**src/rtl/cpu_idb_arbiter_pkg.sv**
```systemverilog
// Shared definitions for the CPU-board internal data bus (IDB) arbiter.
//  - idb_state_e : arbiter FSM state encoding
//  - IDB_*       : requester index names (slot in REQ/LOCK/GNT/DATA_IN)
//  - CNT_W       : width of the ownership cycle counter (saturates at all-ones)
//  - TURN_W      : width of the turnaround counter
package cpu_idb_arbiter_pkg;

    typedef enum logic [1:0] {
        IDB_IDLE = 2'd0,
        IDB_OWN  = 2'd1,
        IDB_TURN = 2'd2
    } idb_state_e;

    localparam int unsigned IDB_PROC = 0;
    localparam int unsigned IDB_CS   = 1;
    localparam int unsigned IDB_MMU  = 2;
    localparam int unsigned IDB_EXT  = 3;

    localparam int unsigned CNT_W  = 8;
    localparam int unsigned TURN_W = 2;

endpackage

```
**src/rtl/cpu_idb_arbiter_rr_pick.sv**
```systemverilog
// Round-robin requester selection (purely combinational).
// Searches req starting at ptr+1 (mod N_REQ) and returns the first set index.
//  req   in  N_REQ  request vector
//  ptr   in  PW     index of the last granted requester
//  pick  out PW     selected requester (meaningful only when valid)
//  valid out 1      at least one request is set
module cpu_idb_arbiter_rr_pick #(
    parameter int unsigned N_REQ = 4,
    parameter int unsigned PW    = 2
) (
    input  logic [N_REQ-1:0] req,
    input  logic [PW-1:0]    ptr,
    output logic [PW-1:0]    pick,
    output logic             valid
);

    logic [2*N_REQ-1:0] req2;
    logic [N_REQ-1:0]   rot;
    int unsigned        off;

    // Rotate so bit 0 is the slot after ptr, priority-encode, then rotate back.
    always_comb begin
        req2 = {req, req};
        rot  = N_REQ'(req2 >> (32'(ptr) + 32'd1));
        off  = 32'd0;
        for (int j = int'(N_REQ) - 1; j >= 0; j--) begin
            if (rot[j]) begin
                off = 32'(j);
            end
        end
        valid = |req;
        pick  = PW'((off + 32'(ptr) + 32'd1) % N_REQ);
    end

endmodule

```
**src/rtl/cpu_idb_arbiter.sv**
```systemverilog
// Round-robin sequencer for the CPU-board internal data bus (IDB).
// Grants one requester at a time, inserts a turnaround gap between owners and
// force-releases an owner that holds the bus too long while others wait.
//  sysclk     in   1         clock, all state on rising edge
//  sys_rst_n  in   1         asynchronous active-low reset
//  REQ        in   N_REQ     level requests, held until done
//  LOCK       in   N_REQ     owner's LOCK suppresses the hold timeout
//  DATA_IN    in   N_REQ*DW  requester data, slice i = DATA_IN[i*DW +: DW]
//  ERR_CLR    in   1         clears sticky ERR
//  GNT        out  N_REQ     one-hot grant (registered)
//  IDB_OUT    out  DW        owner's slice, zero when nobody owns the bus
//  BUSY       out  1         bus owned or in turnaround (registered)
//  TIMEOUT    out  1         one-cycle pulse on forced release (registered)
//  ERR        out  1         sticky timeout flag (registered)
module cpu_idb_arbiter
    import cpu_idb_arbiter_pkg::*;
#(
    parameter int unsigned N_REQ    = 4,
    parameter int unsigned DW       = 16,
    parameter int unsigned HOLD_MAX = 15,
    parameter int unsigned TURN_CYC = 1
) (
    input  logic                sysclk,
    input  logic                sys_rst_n,
    input  logic [N_REQ-1:0]    REQ,
    input  logic [N_REQ-1:0]    LOCK,
    input  logic [N_REQ*DW-1:0] DATA_IN,
    input  logic                ERR_CLR,
    output logic [N_REQ-1:0]    GNT,
    output logic [DW-1:0]       IDB_OUT,
    output logic                BUSY,
    output logic                TIMEOUT,
    output logic                ERR
);

    localparam int unsigned PW = (N_REQ > 1) ? $clog2(N_REQ) : 1;
    localparam logic [CNT_W-1:0]  HOLD_LAST = CNT_W'(HOLD_MAX - 1);
    localparam logic [TURN_W-1:0] TURN_LAST = TURN_W'(TURN_CYC - 1);

    idb_state_e         state_q, state_n;
    logic [PW-1:0]      owner_q, owner_n;
    logic [PW-1:0]      ptr_q,   ptr_n;
    logic [CNT_W-1:0]   cnt_q,   cnt_n;
    logic [TURN_W-1:0]  turn_q,  turn_n;
    logic [N_REQ-1:0]   gnt_n;
    logic               busy_n, timeout_n, err_n;
    logic               release_c, others_c;
    logic [PW-1:0]      pick;
    logic               pick_valid;

    cpu_idb_arbiter_rr_pick #(
        .N_REQ (N_REQ),
        .PW    (PW)
    ) u_rr_pick (
        .req   (REQ),
        .ptr   (ptr_q),
        .pick  (pick),
        .valid (pick_valid)
    );

    // State and output registers.
    always_ff @(posedge sysclk or negedge sys_rst_n) begin
        if (!sys_rst_n) begin
            state_q <= IDB_IDLE;
            owner_q <= '0;
            ptr_q   <= PW'(N_REQ - 1);
            cnt_q   <= '0;
            turn_q  <= '0;
            GNT     <= '0;
            BUSY    <= 1'b0;
            TIMEOUT <= 1'b0;
            ERR     <= 1'b0;
        end else begin
            state_q <= state_n;
            owner_q <= owner_n;
            ptr_q   <= ptr_n;
            cnt_q   <= cnt_n;
            turn_q  <= turn_n;
            GNT     <= gnt_n;
            BUSY    <= busy_n;
            TIMEOUT <= timeout_n;
            ERR     <= err_n;
        end
    end

    // Next-state and next-output logic.
    always_comb begin
        state_n   = state_q;
        owner_n   = owner_q;
        ptr_n     = ptr_q;
        cnt_n     = cnt_q;
        turn_n    = turn_q;
        gnt_n     = GNT;
        timeout_n = 1'b0;
        err_n     = ERR_CLR ? 1'b0 : ERR;
        release_c = 1'b0;
        // In OWN, GNT is the owner's one-hot, so this is "anyone else waiting".
        others_c  = |(REQ & ~GNT);

        unique case (state_q)
            IDB_IDLE: begin
                if (pick_valid) begin
                    state_n = IDB_OWN;
                    owner_n = pick;
                    ptr_n   = pick;
                    cnt_n   = '0;
                    gnt_n   = N_REQ'(1) << pick;
                end
            end
            IDB_OWN: begin
                cnt_n = (&cnt_q) ? cnt_q : cnt_q + CNT_W'(1);
                // A voluntary drop takes precedence over a simultaneous timeout.
                if (!REQ[owner_q]) begin
                    release_c = 1'b1;
                end else if ((cnt_q >= HOLD_LAST) && !LOCK[owner_q] && others_c) begin
                    release_c = 1'b1;
                    timeout_n = 1'b1;
                    err_n     = 1'b1;
                end
                if (release_c) begin
                    gnt_n = '0;
                    if (TURN_CYC > 0) begin
                        state_n = IDB_TURN;
                        turn_n  = '0;
                    end else if (pick_valid) begin
                        // No gap: hand over in the same edge; ptr==owner here so the
                        // releasing requester ranks last.
                        state_n = IDB_OWN;
                        owner_n = pick;
                        ptr_n   = pick;
                        cnt_n   = '0;
                        gnt_n   = N_REQ'(1) << pick;
                    end else begin
                        state_n = IDB_IDLE;
                    end
                end
            end
            IDB_TURN: begin
                if (turn_q == TURN_LAST) begin
                    state_n = IDB_IDLE;
                end else begin
                    turn_n = turn_q + TURN_W'(1);
                end
            end
            default: begin
                state_n = IDB_IDLE;
                gnt_n   = '0;
            end
        endcase

        busy_n = (state_n != IDB_IDLE);
    end

    // Bus data: select exactly one slice from the registered grant, else zero.
    always_comb begin
        IDB_OUT = '0;
        for (int i = 0; i < int'(N_REQ); i++) begin
            if (GNT[i]) begin
                IDB_OUT = DATA_IN[i*DW +: DW];
            end
        end
    end

    gnt_onehot_a: assert property (@(posedge sysclk) disable iff (!sys_rst_n) $onehot0(GNT));

endmodule

```
**config.mk**
```make
export PLATFORM = ihp-sg13g2
export DESIGN_NAME = cpu_idb_arbiter
export DESIGN_NICKNAME = d
export VERILOG_FILES = /design/src/rtl/cpu_idb_arbiter_pkg.sv /design/src/rtl/cpu_idb_arbiter_rr_pick.sv /design/src/rtl/cpu_idb_arbiter.sv
export SDC_FILE = /design/constraint.sdc
export NUM_CORES = 1
export LEC_CHECK = 0
export ABC_CLOCK_PERIOD_IN_PS = 2000
export BUFFER_PORTS_ARGS = -buffer_cell sg13g2_buf_2
export CAP_MARGIN = 20
export CORE_MARGIN = 24
export CORE_UTILIZATION = 53
export DETAILED_ROUTE_END_ITERATION = 6
export PLACE_DENSITY = 0.88
export REMOVE_ABC_BUFFERS = 1
export SLEW_MARGIN = 0
export SYNTH_ARGS = -nofsm -noshare
export SYNTH_HDL_FRONTEND = slang
export SYNTH_HIERARCHICAL = 1
export SYNTH_SLANG_ARGS = --single-unit
```
**constraint.sdc**
```tcl
create_clock -name sysclk -period 2 [get_ports sysclk]
set_clock_uncertainty 0.1 [all_clocks]
set_input_delay 0.1 -clock sysclk [delete_from_list [all_inputs] [get_ports sysclk]]
set_output_delay 0.1 -clock sysclk [all_outputs]
set_load 0.03 [all_outputs]
```
---- Word level (Yosys, flattened, before mapping) ----
Cells that the tools add are included.
storage, ports and cells
  register bits ........................... 23
  input port bits ......................... 75
  output and inout bits ................... 23
  logic and storage cells ................. 76
cells by class
  $add $sub $neg .......................... 5
  order comparisons ....................... 2
  equality and inequality tests ........... 6
  shifts and indexed selects .............. 2
  multiplexer cells ....................... 34
  bitwise gates (word level) .............. 3
  reductions and logical operators ........ 15
operators by type and width
  kind                                                                                  count
  16-bit 2-to-1 mux                                                                     4
  8-bit by 32-bit right shift with 4-bit output                                         1
  2-bit 2-to-1 mux                                                                      9
  8-bit 2-to-1 mux                                                                      2
  8-bit one-hot mux with 2 select lines                                                 1
  4-bit one-hot mux with 3 select lines                                                 1
  1-bit 2-to-1 mux                                                                      11
  3-bit AND reduction                                                                   3
  8-bit by 1-bit adder with 8-bit output (second input constant)                        1
  8-bit by 4-bit greater-or-equal comparator with 1-bit output (second input constant)  1
  4-bit 2-to-1 mux                                                                      2
  2-bit inequality test (second input constant)                                         4
  8-bit AND reduction                                                                   1
  4-bit OR reduction                                                                    2
  2-bit one-hot mux with 3 select lines                                                 1
  2-bit nonzero test                                                                    3
  2-bit by 1-bit adder with 2-bit output (second input constant)                        2
  4-bit AND                                                                             1
  1-bit binary-select mux with 2-bit select                                             2
  2-bit logical NOT                                                                     2
  4-bit inverter                                                                        1
  2-bit one-hot mux with 2 select lines                                                 1
  1-bit by 2-bit << shifter with 4-bit output (first input constant)                    1
  2-bit by 1-bit adder with 3-bit output (second input constant)                        1
  8 further kinds                                                                       9

---- Logic depth before layout (Yosys ltp) ----
Gate-level depths: netlist of run 1.
  word-level depth ........................ 11
  depth in mapped cells ................... 8
  depth with buffers taken out ............ 8

---- Hierarchy ----
Netlist of run 1, hierarchy kept.
modules (own cells, without submodules)
  module                   times used  cells each  area each (µm²)
  cpu_idb_arbiter          1           215         3121.8
  cpu_idb_arbiter_rr_pick  1           18          170.4

---- Worst setup path before layout of run 1 ----
OpenSTA, ideal clock, no wires.
  path type ............................... register to output
  start ................................... reg GNT[1]
  end ..................................... out IDB_OUT[10]
  data arrival time ....................... 0.936 ns
  setup slack ............................. 0.864 ns
  stages on the path, launching flop included .. 6
  path buffers ............................ 2
  path through ............................ dfrbpq_1 -> buf_4 -> buf_1 -> a22oi_1 -> o21ai_1 -> mux2_1
on the way
  word-level cells in the longest chain between the ends .. 3
ends and longest elaborated chain
  what                            RTL line                source
  from (decl)                     cpu_idb_arbiter.sv:29   output logic [N_REQ-1:0] GNT,
  from (signal assigned)          cpu_idb_arbiter.sv:79   GNT <= gnt_n;
  16-bit 2-to-1 mux (3 in a row)  cpu_idb_arbiter.sv:158  if (GNT[i]) begin
  to (decl)                       cpu_idb_arbiter.sv:30   output logic [DW-1:0] IDB_OUT,
No other way between the ends.

---- Worst setup path after layout of run 1 ----
  start ................................... reg GNT[2]
  end ..................................... out IDB_OUT[5]
on the way
  word-level cells in the longest chain between the ends .. 2
ends and longest elaborated chain
  what                            RTL line
  16-bit 2-to-1 mux (2 in a row)  cpu_idb_arbiter.sv:158
No other way between the ends.

==> impl_metrics.py, run 1 <==
metrics = {
    "sta": {
        "final.hold.worst_slack_ns": 0.0243,
        "max_fanout_violation_count": 0,
        "report.final.slew_viol_count": 0,
        "setup_viol": 0,
        "final.min_clock_period_ns": 1.50,
        "maxSlewHeadroom": 0.877,
        "worstMarginPinSlew_ns": 0.308,
        "report.final.hold_viol_count": 0,
        "max_freq_mhz": 666,
        "final_worst_path_period_share": 0.751,
        "setup_repair_after_global_routing_missed_its_margin": "no",
        "fin_setup_tns_ns": 0,
    },
    "route": {
        "postRouteAntennaNets": 0,
        "wl_metal2_um": 4270,
        "drt-pass1-iter-count": 4,
        "num_vias": 2016,
        "drc_errors_left": 0,
        "total_detailed_routing_wirelength_um": 8890,
        "avgRoutedWirePerCell_um": 25.9,
        "route.detailed.vias_per_inst": 5.88,
        "drt_iter0_markers": 161,
        "metal3_wirelength_um": 4530,
        "route.metal4.wl_um": 83,
    },
    "cts": {
        "path_clk_slew_ns": 0.05,
        "tritoncts": "done",
        "cts.repair_timing.setup_buffer_count": 0,
        "htree_levels": 2,
        "clk-insertion-delay-late_ns": 0.19,
        "cts_max_path_buffers": 2,
        "total_cts_buffers": 5,
        "post_cts_resized": 0,
        "clock-root-buffer": "buf_4",
        "clock_net_sink_count": 23,
    },
    "yosys": {
        "area_fraction_in_and_or_nand_and_nor_cells_after_synthesis": 0.224,
        "compound_gate_fraction_of_synth_area": 0.238,
        "post-synth-top-count-cell": "o21ai_1",
        "yosys-mux-area-fraction": 0.122,
        "ys_warns": 4,
        "post_synth_instance_area_sq_um": 3290,
        "netlist.top_cell.by_area": "dfrbpq_1",
        "synth.top_cells.by_count": "o21ai_1, nand2_1, a22oi_1, dfrbpq_1, mux2_1",
        "number_of_standard_cells_after_synthesis": 233,
        "post-synth-top-area-fraction": 0.342,
        "syn-mean-instance-area_sq_um": 14.1,
        "synth_xor_xnor_area_share": 0.00441,
        "register_bit_count_reported_by_yosys": 23,
        "postSynth.topFlopCell": "dfrbpq_1",
        "ys_seq_area_frac": 0.342,
        "synth.distinct_cells": 30,
        "cell_types_occupying_the_most_area_after_synthesis": "dfrbpq_1, o21ai_1, mux2_1",
        "synth_comb_area_leader": "compound AO/OA/AOI/OAI gates",
    },
    "die": {
        "core_area_sq_um": 5950,
        "die_span_in_y_um": 127,
        "die_area_sq_um": 16100,
        "rows": 20,
        "ios": 98,
        "fp.dieW_um": 127,
        "floorplan.initialDensity": 0.553,
        "num_tap_cells": 0,
    },
    "worst_hold_path": {
        "hold_path_class": "input port to asynchronous set/reset pin",
    },
    "placed_design": {
        "hpwl_um": 7710,
        "placed_cells": 336,
        "buffer_ports.inserted": 97,
        "gp_congestion": 0.663,
        "post_placement_cell_area_sq_um": 4150,
    },
    "setup_path": {
        "element_type_at_the_critical_path_end": "primary output",
        "regToRegSetupSlack_ns": 0.75,
        "crit_arrival_ns": 1.30,
        "critical_path.reg2reg.startpoint": "state_q[1]",
        "worst_setup_path_start_kind": "flop",
        "worstReg2RegEnd": "cnt_q[3]",
        "rr_worst_depth": 6,
        "cp.required_ns": 1.80,
        "crit_type": "flop to primary output",
        "critical_path_peak_fanout": 8,
    },
    "final_layout": {
        "area_growth_pct": 28.8,
        "antenna_cells_inserted": 0,
        "register_area_sq_um": 1130,
        "number_of_nets_in_the_layout": 419,
        "final_area_sq_um": 4240,
        "final.fill_count": 297,
        "finish.cell_count_without_fillers": 343,
        "layout-drive-gt1-share": 0.309,
        "final_util": 0.713,
        "multi_input_gate_area_sq_um": 1940,
    },
    "job": {
        "maxCapViolations": 0,
    },
    "global_routing": {
        "track_usage": 0.0735,
        "grt_remaining_overflow": 0,
        "grt_first_pass_wirelength_um": 13200,
        "pin_count_of_the_biggest_net_entering_global_routing": 9,
        "antenna_violations_before_repair": 0,
        "first_global_vias": 1995,
    },
    "power_and_ir_drop": {
        "pwr_density_cell_nw_per_um2": 594,
        "power_leakage_nw": 133,
        "vdd_ir_drop_max_mv": 11.0,
    },
    "outcome": {
        "run_status": "completed",
    },
}
[worst max-delay path by stage]
stage,startpoint,end,cells after the start
6_report,GNT[2],IDB_OUT[5],7
5_1_grt,GNT[2],IDB_OUT[5],7
4_1_cts,GNT[2],IDB_OUT[5],7
3_5_place_dp,REQ[0],cnt_q[6],7
3_3_place_gp,REQ[0],cnt_q[1],7
2_1_floorplan,GNT[2],GNT[2],4
[metal layers]
layer	global-route usage	vias up	share of wire
Metal2	0.167	909	0.48
Metal4	0	0	0.0093
Metal3	0.131	25	0.51
Metal5	0	-	0
Metal1	-	1082	-
[sequential cells by signal, summed over array words and instances (netlist names)]
name and cells:
BUSY 1, ERR 1, GNT 4, TIMEOUT 1, cnt_q 8, owner_q 2
ptr_q 2, state_q 2, turn_q 2
[final cells by class]
type,instances,area share
clock buffer,5,0.0171
timing repair buffer,117,0.244
clock inverter,1,0.00128
inverter,12,0.0154
sequential,23,0.266
multi-input combinational,185,0.456
[through the flow]
stage | total power [W] | setup slack (ns)
after global routing | 0.00269 | 0.395
after detailed placement | 0.00233 | 0.713
after floorplan | 0.00185 | 0.684
after CTS | 0.00252 | 0.506
final | 0.00252 | 0.498
after global placement | 0.00230 | 0.750
[cell usage in the layout, fill, tap and decap left out, drive strengths merged, types with 2 or more instances in the layout]
master	count
inv	13
nand3	8
and3	2
a22oi	25
nor2	9
a221oi	2
nand4	4
a21oi	8
nor2b	7
nand2	29
buf	121
mux2	20
o21ai	41
nand2b	10
and2	6
nor3	3
dfrbpq	23
a21o	3
nor4	2
[cell families after synthesis]
group	after synthesis
mux	21
buf+inv	25
xor+xnor	1
compound gates	79
flops	23
simple gates	84
[critical path: stages (launching register included)]
cell	delay, ns
dfrbpq_1	0.25
buf_2	0.15
buf_1	0.16
buf_1	0.19
nand2_1	0.08
o21ai_1	0.05
mux2_1	0.11
buf_2	0.11
[report_power, final]
group,switching [W],internal (W)
registers,0.0000865,0.000809
clock network,0.0000976,0.0000936
logic,0.000842,0.000590
total,0.00103,0.00149
[what timing repair did]
item | 4_1_cts | 5_1_grt
setup endpoints to repair | 0 | 0
hold buffers | 1 | 0
endpoints found under the hold margin | 1 | 0
Note: power is estimated with default switching activity, not from simulation.
==> inputs of run 2 (changes only) <==
- ABC_CLOCK_PERIOD_IN_PS: 2000 -> 1200
- CORE_UTILIZATION: 53 -> 44
- PLACE_DENSITY: 0.88 -> 0.78
- clock period: 2 -> 1.2 ns (I/O delays scaled with it)
==> run 2 against run 1 <==
The run now ends with setup timing unresolved. Combinational power grew 120%. Register-to-register slack lost 0.69 ns. First-iteration DRC count grew 22%. Wire length grew 11%. Cell area grew 10%. Clock power grew 69%. Sequential power grew 66%. Utilization shrank 6.1 points.
==> impl_metrics.py, run 2 (synthesis gave the netlist of run 1 again) <==
metrics = {
    "die": {
        "fp.dieW_um": 135,
        "die_span_in_y_um": 135,
        "floorplan.initialDensity": 0.458,
        "ios": 98,
        "core_area_sq_um": 7190,
        "rows": 22,
        "die_area_sq_um": 18100,
        "num_tap_cells": 0,
    },
    "placed_design": {
        "buffer_ports.inserted": 97,
        "post_placement_cell_area_sq_um": 4200,
        "hpwl_um": 7620,
        "gp_congestion": 0.678,
        "placed_cells": 341,
    },
    "setup_path": {
        "critical_path.reg2reg.startpoint": "ptr_q[1]",
        "crit_arrival_ns": 1.08,
        "rr_worst_depth": 7,
        "critical_path_peak_fanout": 8,
        "element_type_at_the_critical_path_end": "primary output",
        "critical-path-max-stage-delay_ns": 0.19,
        "cp.required_ns": 1.04,
        "crit_type": "flop to primary output",
        "start_point_of_the_critical_path": "GNT[0]",
        "regToRegSetupSlack_ns": 0.06,
        "worst_setup_path_start_kind": "flop",
        "worstReg2RegEnd": "GNT[3]",
        "timing.critical_path.slowest_stage_cell": "dfrbpq_2",
        "critPathCapture": "IDB_OUT[4]",
        "crit_chain": "nor2b_2 > buf_8 > a22oi_1 > o21ai_1 > mux2_1 > buf_8",
        "cell_seen_most_often_among_critical_path_stages": "buf_8",
    },
    "power_and_ir_drop": {
        "fin_total_pwr_w": 0.00500,
        "power_leakage_nw": 195,
        "pwr_density_cell_nw_per_um2": 1070,
        "vdd_ir_drop_max_mv": 9.62,
    },
    "sta": {
        "setup_repair_after_global_routing_missed_its_margin": "yes",
        "report.final.hold_viol_count": 0,
        "setup_ws_ns": -0.0445,
        "max_freq_mhz": 804,
        "final.hold.worst_slack_ns": 0.173,
        "worstMarginPinSlew_ns": 0.246,
        "maxSlewHeadroom": 0.902,
        "final.min_clock_period_ns": 1.24,
        "report.final.slew_viol_count": 0,
        "setup_viol": 13,
        "final_worst_path_period_share": 1.04,
        "max_fanout_violation_count": 0,
    },
    "cts": {
        "clock_net_sink_count": 23,
        "clk-insertion-delay-late_ns": 0.19,
        "htree_levels": 2,
        "clock-root-buffer": "buf_4",
        "tritoncts": "done",
        "path_clk_slew_ns": 0.04,
        "cts_max_path_buffers": 2,
        "total_cts_buffers": 5,
    },
    "final_layout": {
        "largest_register_ffs": 8,
        "number_of_nets_in_the_layout": 437,
        "final_common_cell": "buf_2",
        "largest-register": "cnt_q",
        "finish.cell_count_without_fillers": 361,
        "final_util": 0.652,
        "antenna_cells_inserted": 0,
        "most_used_cells_in_the_layout_excluding_fill_and_tap_cells": "buf_2, o21ai_1, nand2_1",
        "layout-drive-gt1-share": 0.346,
        "area_growth_pct": 42.2,
        "largestRegisters": "cnt_q (8), GNT (4)",
        "final_area_sq_um": 4680,
        "final.fill_count": 360,
    },
    "global_routing": {
        "first_global_vias": 2018,
        "pin_count_of_the_biggest_net_entering_global_routing": 9,
        "antenna_violations_before_repair": 0,
        "track_usage": 0.0702,
        "grt_first_pass_wirelength_um": 14000,
        "grt_remaining_overflow": 0,
    },
    "worst_hold_path": {
        "hold_path_class": "input port to flop",
    },
    "outcome": {
        "failed_checks": "setup timing",
        "run_status": "complete, but fails checks",
    },
    "route": {
        "total_detailed_routing_wirelength_um": 9850,
        "drt_iter0_markers": 197,
        "num_vias": 2147,
        "postRouteAntennaNets": 0,
        "route.detailed.vias_per_inst": 5.95,
        "drc_errors_left": 0,
        "avgRoutedWirePerCell_um": 27.3,
        "drt-pass1-iter-count": 4,
    },
    "job": {
        "maxCapViolations": 0,
    },
}
==> run 2: final cells by class <==
class,instances,area (sq um),share of cell area
Multi-Input combinational cell,185,1950,0.415
Sequential cell,23,1130,0.241
Inverter,12,68.9,0.0147
Timing Repair Buffer,135,1460,0.312
Clock buffer,5,72.6,0.0155
Clock inverter,1,5.44,0.00116
==> run 2: worst min path at each step <==
| stage | endpoint | start | cells past startpoint | slack (ns) |
|---|---|---|---|---|
| 6_report | TIMEOUT | LOCK[2] | 5 | 0.17 |
| 5_1_grt | TIMEOUT | LOCK[2] | 5 | 0.19 |
| 4_1_cts | TIMEOUT | LOCK[3] | 5 | 0.15 |
| 3_5_place_dp | state_q[1] | sys_rst_n | 1 | 0.15 |
| 3_3_place_gp | state_q[1] | sys_rst_n | 1 | 0.14 |
| 2_1_floorplan | BUSY | sys_rst_n | 0 | 0.06 |
==> run 2: stage by stage <==
step / setup TNS, ns / setup slack [ns]
floorplan: -1.17 / -0.116
global placement: 0 / 0.0748
detailed placement: 0 / 0.0581
CTS: -0.242 / -0.0353
global route: -1.33 / -0.126
finish: -0.220 / -0.0445
==> run 2: per-layer routing <==
layer / up-vias / wire length, um / track usage
Metal3: 49 / 5080 / 0.122
Metal2: 978 / 4540 / 0.162
Metal5: - / 0 / 0
Metal4: 0 / 233 / 0
Metal1: 1120 / - / -
==> run 2: what timing repair did <==
action                                  CTS  global route
hold buffers                              2             0
pin swaps                                18            18
setup buffers                             2            10
gates resized for setup                  36            12
endpoints found under the setup margin   16            26
hold endpoints to repair                  2             0
cloned                                    0             0
==> run 2: critical path: cells and delay by family (launching register included) <==
family	cells	cell delay, ns
flip-flops	1	0.19
AND/OR/NAND/NOR	1	0.17
multiplexers	1	0.14
buffers and inverters	2	0.21
AO/OA/AOI/OAI	2	0.19
==> run 2: power by group <==
part           switching, W  internal, W
combinational       0.00158      0.00161
sequential         0.000138      0.00135
clock              0.000166     0.000156
==> inputs of run 3 (changes only) <==
==> constraint.sdc (replaced) <==
create_clock -name sysclk -period 1.2 [get_ports sysclk]
set_clock_uncertainty 0.1 [all_clocks]
set_input_delay 0.3 -clock sysclk [delete_from_list [all_inputs] [get_ports sysclk]]
set_output_delay 0.3 -clock sysclk [all_outputs]
set_load 0.03 [all_outputs]
==> run 3 against run 2 <==
The flow still finishes with violations (setup timing). Wire length grew 8.4%. Total power grew 4.2%. Via count grew 4.7%. Sequential cell count is the same. Sequential power is essentially flat. Sequential share of layout area shrank 0.74 points. Cell area grew 3.2%. Non-clock buffer count grew 8. Die area is the same. Fmax shrank 18%. Clock power is essentially flat. Worst setup slack lost 0.27 ns. Critical endpoint is now IDB_OUT[7]. Largest power group unchanged. Highest routed layer unchanged.
==> impl_metrics.py, run 3 (synthesis gave the netlist of run 1 again) <==
metrics = {
    "die": {
        "die_span_in_y_um": 135,
        "fp.dieW_um": 135,
        "rows": 22,
        "core_area_sq_um": 7190,
        "floorplan.initialDensity": 0.458,
        "num_tap_cells": 0,
        "die_area_sq_um": 18100,
        "ios": 98,
    },
    "setup_path": {
        "cp.required_ns": 0.80,
        "cell_seen_most_often_among_critical_path_stages": "buf_8",
        "critical-path-max-stage-delay_ns": 0.18,
        "crit_type": "flop to primary output",
        "element_type_at_the_critical_path_end": "primary output",
        "timing.critical_path.slowest_stage_cell": "dfrbpq_1",
        "crit_chain": "nor2b_2 > buf_8 > a22oi_1 > o21ai_1 > mux2_1 > buf_8",
        "crit_arrival_ns": 1.11,
        "worst_setup_path_start_kind": "flop",
        "rr_worst_depth": 8,
        "critical_path_peak_fanout": 7,
    },
    "cts": {
        "clk-insertion-delay-late_ns": 0.20,
        "cts_max_path_buffers": 2,
        "path_clk_slew_ns": 0.04,
        "htree_levels": 2,
        "total_cts_buffers": 5,
        "tritoncts": "done",
        "clock_net_sink_count": 23,
        "clock-root-buffer": "buf_4",
    },
    "global_routing": {
        "grt_first_pass_wirelength_um": 15500,
        "antenna_violations_before_repair": 0,
        "pin_count_of_the_biggest_net_entering_global_routing": 9,
        "grt_remaining_overflow": 0,
        "track_usage": 0.0779,
        "first_global_vias": 2241,
    },
    "sta": {
        "max_freq_mhz": 660,
        "setup_viol": 16,
        "worstMarginPinSlew_ns": 0.211,
        "report.final.slew_viol_count": 0,
        "fin_setup_tns_ns": -3.98,
        "setup_repair_after_global_routing_missed_its_margin": "yes",
        "max_fanout_violation_count": 0,
        "final_worst_path_period_share": 1.26,
        "final.min_clock_period_ns": 1.51,
        "maxSlewHeadroom": 0.916,
        "setup_ws_ns": -0.314,
        "report.final.hold_viol_count": 0,
    },
    "route": {
        "route.metal4.wl_um": 688,
        "total_detailed_routing_wirelength_um": 10700,
        "route.detailed.vias_per_inst": 6.09,
        "avgRoutedWirePerCell_um": 28.9,
        "num_vias": 2247,
        "wl_metal2_um": 4940,
        "postRouteAntennaNets": 0,
        "routed.top_layer": "Metal4",
        "drt-pass1-iter-count": 4,
        "drt_iter0_markers": 185,
        "metal3_wirelength_um": 5050,
        "drc_errors_left": 0,
    },
    "final_layout": {
        "area_growth_pct": 46.7,
        "final_common_cell": "buf_2",
        "largest-register": "cnt_q",
        "largest_register_ffs": 8,
        "final_util": 0.672,
        "finish.cell_count_without_fillers": 369,
        "most_used_cells_in_the_layout_excluding_fill_and_tap_cells": "buf_2, o21ai_1, buf_1",
        "layout-drive-gt1-share": 0.350,
        "antenna_cells_inserted": 0,
        "final.fill_count": 357,
        "largestRegisters": "cnt_q (8), GNT (4)",
        "final_area_sq_um": 4830,
        "number_of_nets_in_the_layout": 445,
    },
    "job": {
        "maxCapViolations": 0,
    },
    "placed_design": {
        "post_placement_cell_area_sq_um": 4420,
        "buffer_ports.inserted": 97,
        "dp_worst_setup_slack_ns": -0.0908,
        "hpwl_um": 8380,
        "gp_congestion": 0.675,
        "placed_cells": 360,
    },
    "outcome": {
        "run_status": "complete, but fails checks",
        "failed_checks": "setup timing",
    },
    "power_and_ir_drop": {
        "vdd_ir_drop_max_mv": 9.43,
        "power_leakage_nw": 189,
        "pwr_density_cell_nw_per_um2": 1080,
    },
    "worst_hold_path": {
        "hold_path_class": "input port to flop",
        "timing.hold.worst_path_depth": 3,
    },
}
-- run 3: cell types whose count changed in the layout (fill, tap and decap cells not counted), sizes merged --
cell	change
dlygate4sd3	-2
buf	+10
-- run 3: where the power goes --
part	total, W	switching [W]	internal [W]
Sequential	0.00150	0.000145	0.00135
Clock	0.000325	0.000168	0.000156
Combinational	0.00339	0.00167	0.00172
Total	0.00521	0.00198	0.00323
-- run 3: per-stage QoR --
stage          hold WS, ns  total power, W
6_report             0.199         0.00521
3_3_place_gp         0.175         0.00407
4_1_cts              0.188         0.00508
3_5_place_dp         0.197         0.00414
5_1_grt              0.189         0.00552
2_1_floorplan        0.181         0.00308
-- run 3: timing repair --
item                                    4_1_cts  5_1_grt
hold buffers                                  0        0
endpoints found under the setup margin       24       29
gates cloned                                  0        0
setup buffers                                 2        2
resized for setup                            38       14
pin swaps                                    27       19
endpoints found under the hold margin         0        0
-- run 3: worst paths after layout --
kind,from,to,slack (ns)
setup / recovery,GNT[0],IDB_OUT[7],-0.31
hold / removal,ERR_CLR,ERR,0.20
setup reg to reg,ptr_q[0],GNT[3],0.07
hold reg to reg,ERR,ERR,0.21
max in group asynchronous,sys_rst_n,cnt_q[6],0.48
min in group asynchronous,sys_rst_n,cnt_q[4],0.23
-- run 3: final cells by class --
cell class,count,area (sq um),area share
multi-input combinational,185,1950,0.403
timing repair buffer,143,1600,0.330
sequential,23,1130,0.234
inverter,12,78.0,0.0161
clock buffer,5,72.6,0.0150
clock inverter,1,5.44,0.00113
-- run 3: worst max-delay path: cells and delay by family, from the launching register on --
family | cells | cell delay [ns]
mux | 1 | 0.16
simple gates | 1 | 0.16
compound gates | 2 | 0.21
buf+inv | 2 | 0.22
flops | 1 | 0.18
-- run 3: layer usage --
metal / vias up / GRT usage
Metal5: - / 0
Metal4: 0 / 0.00568
Metal3: 111 / 0.128
Metal2: 997 / 0.184
Metal1: 1139 / -
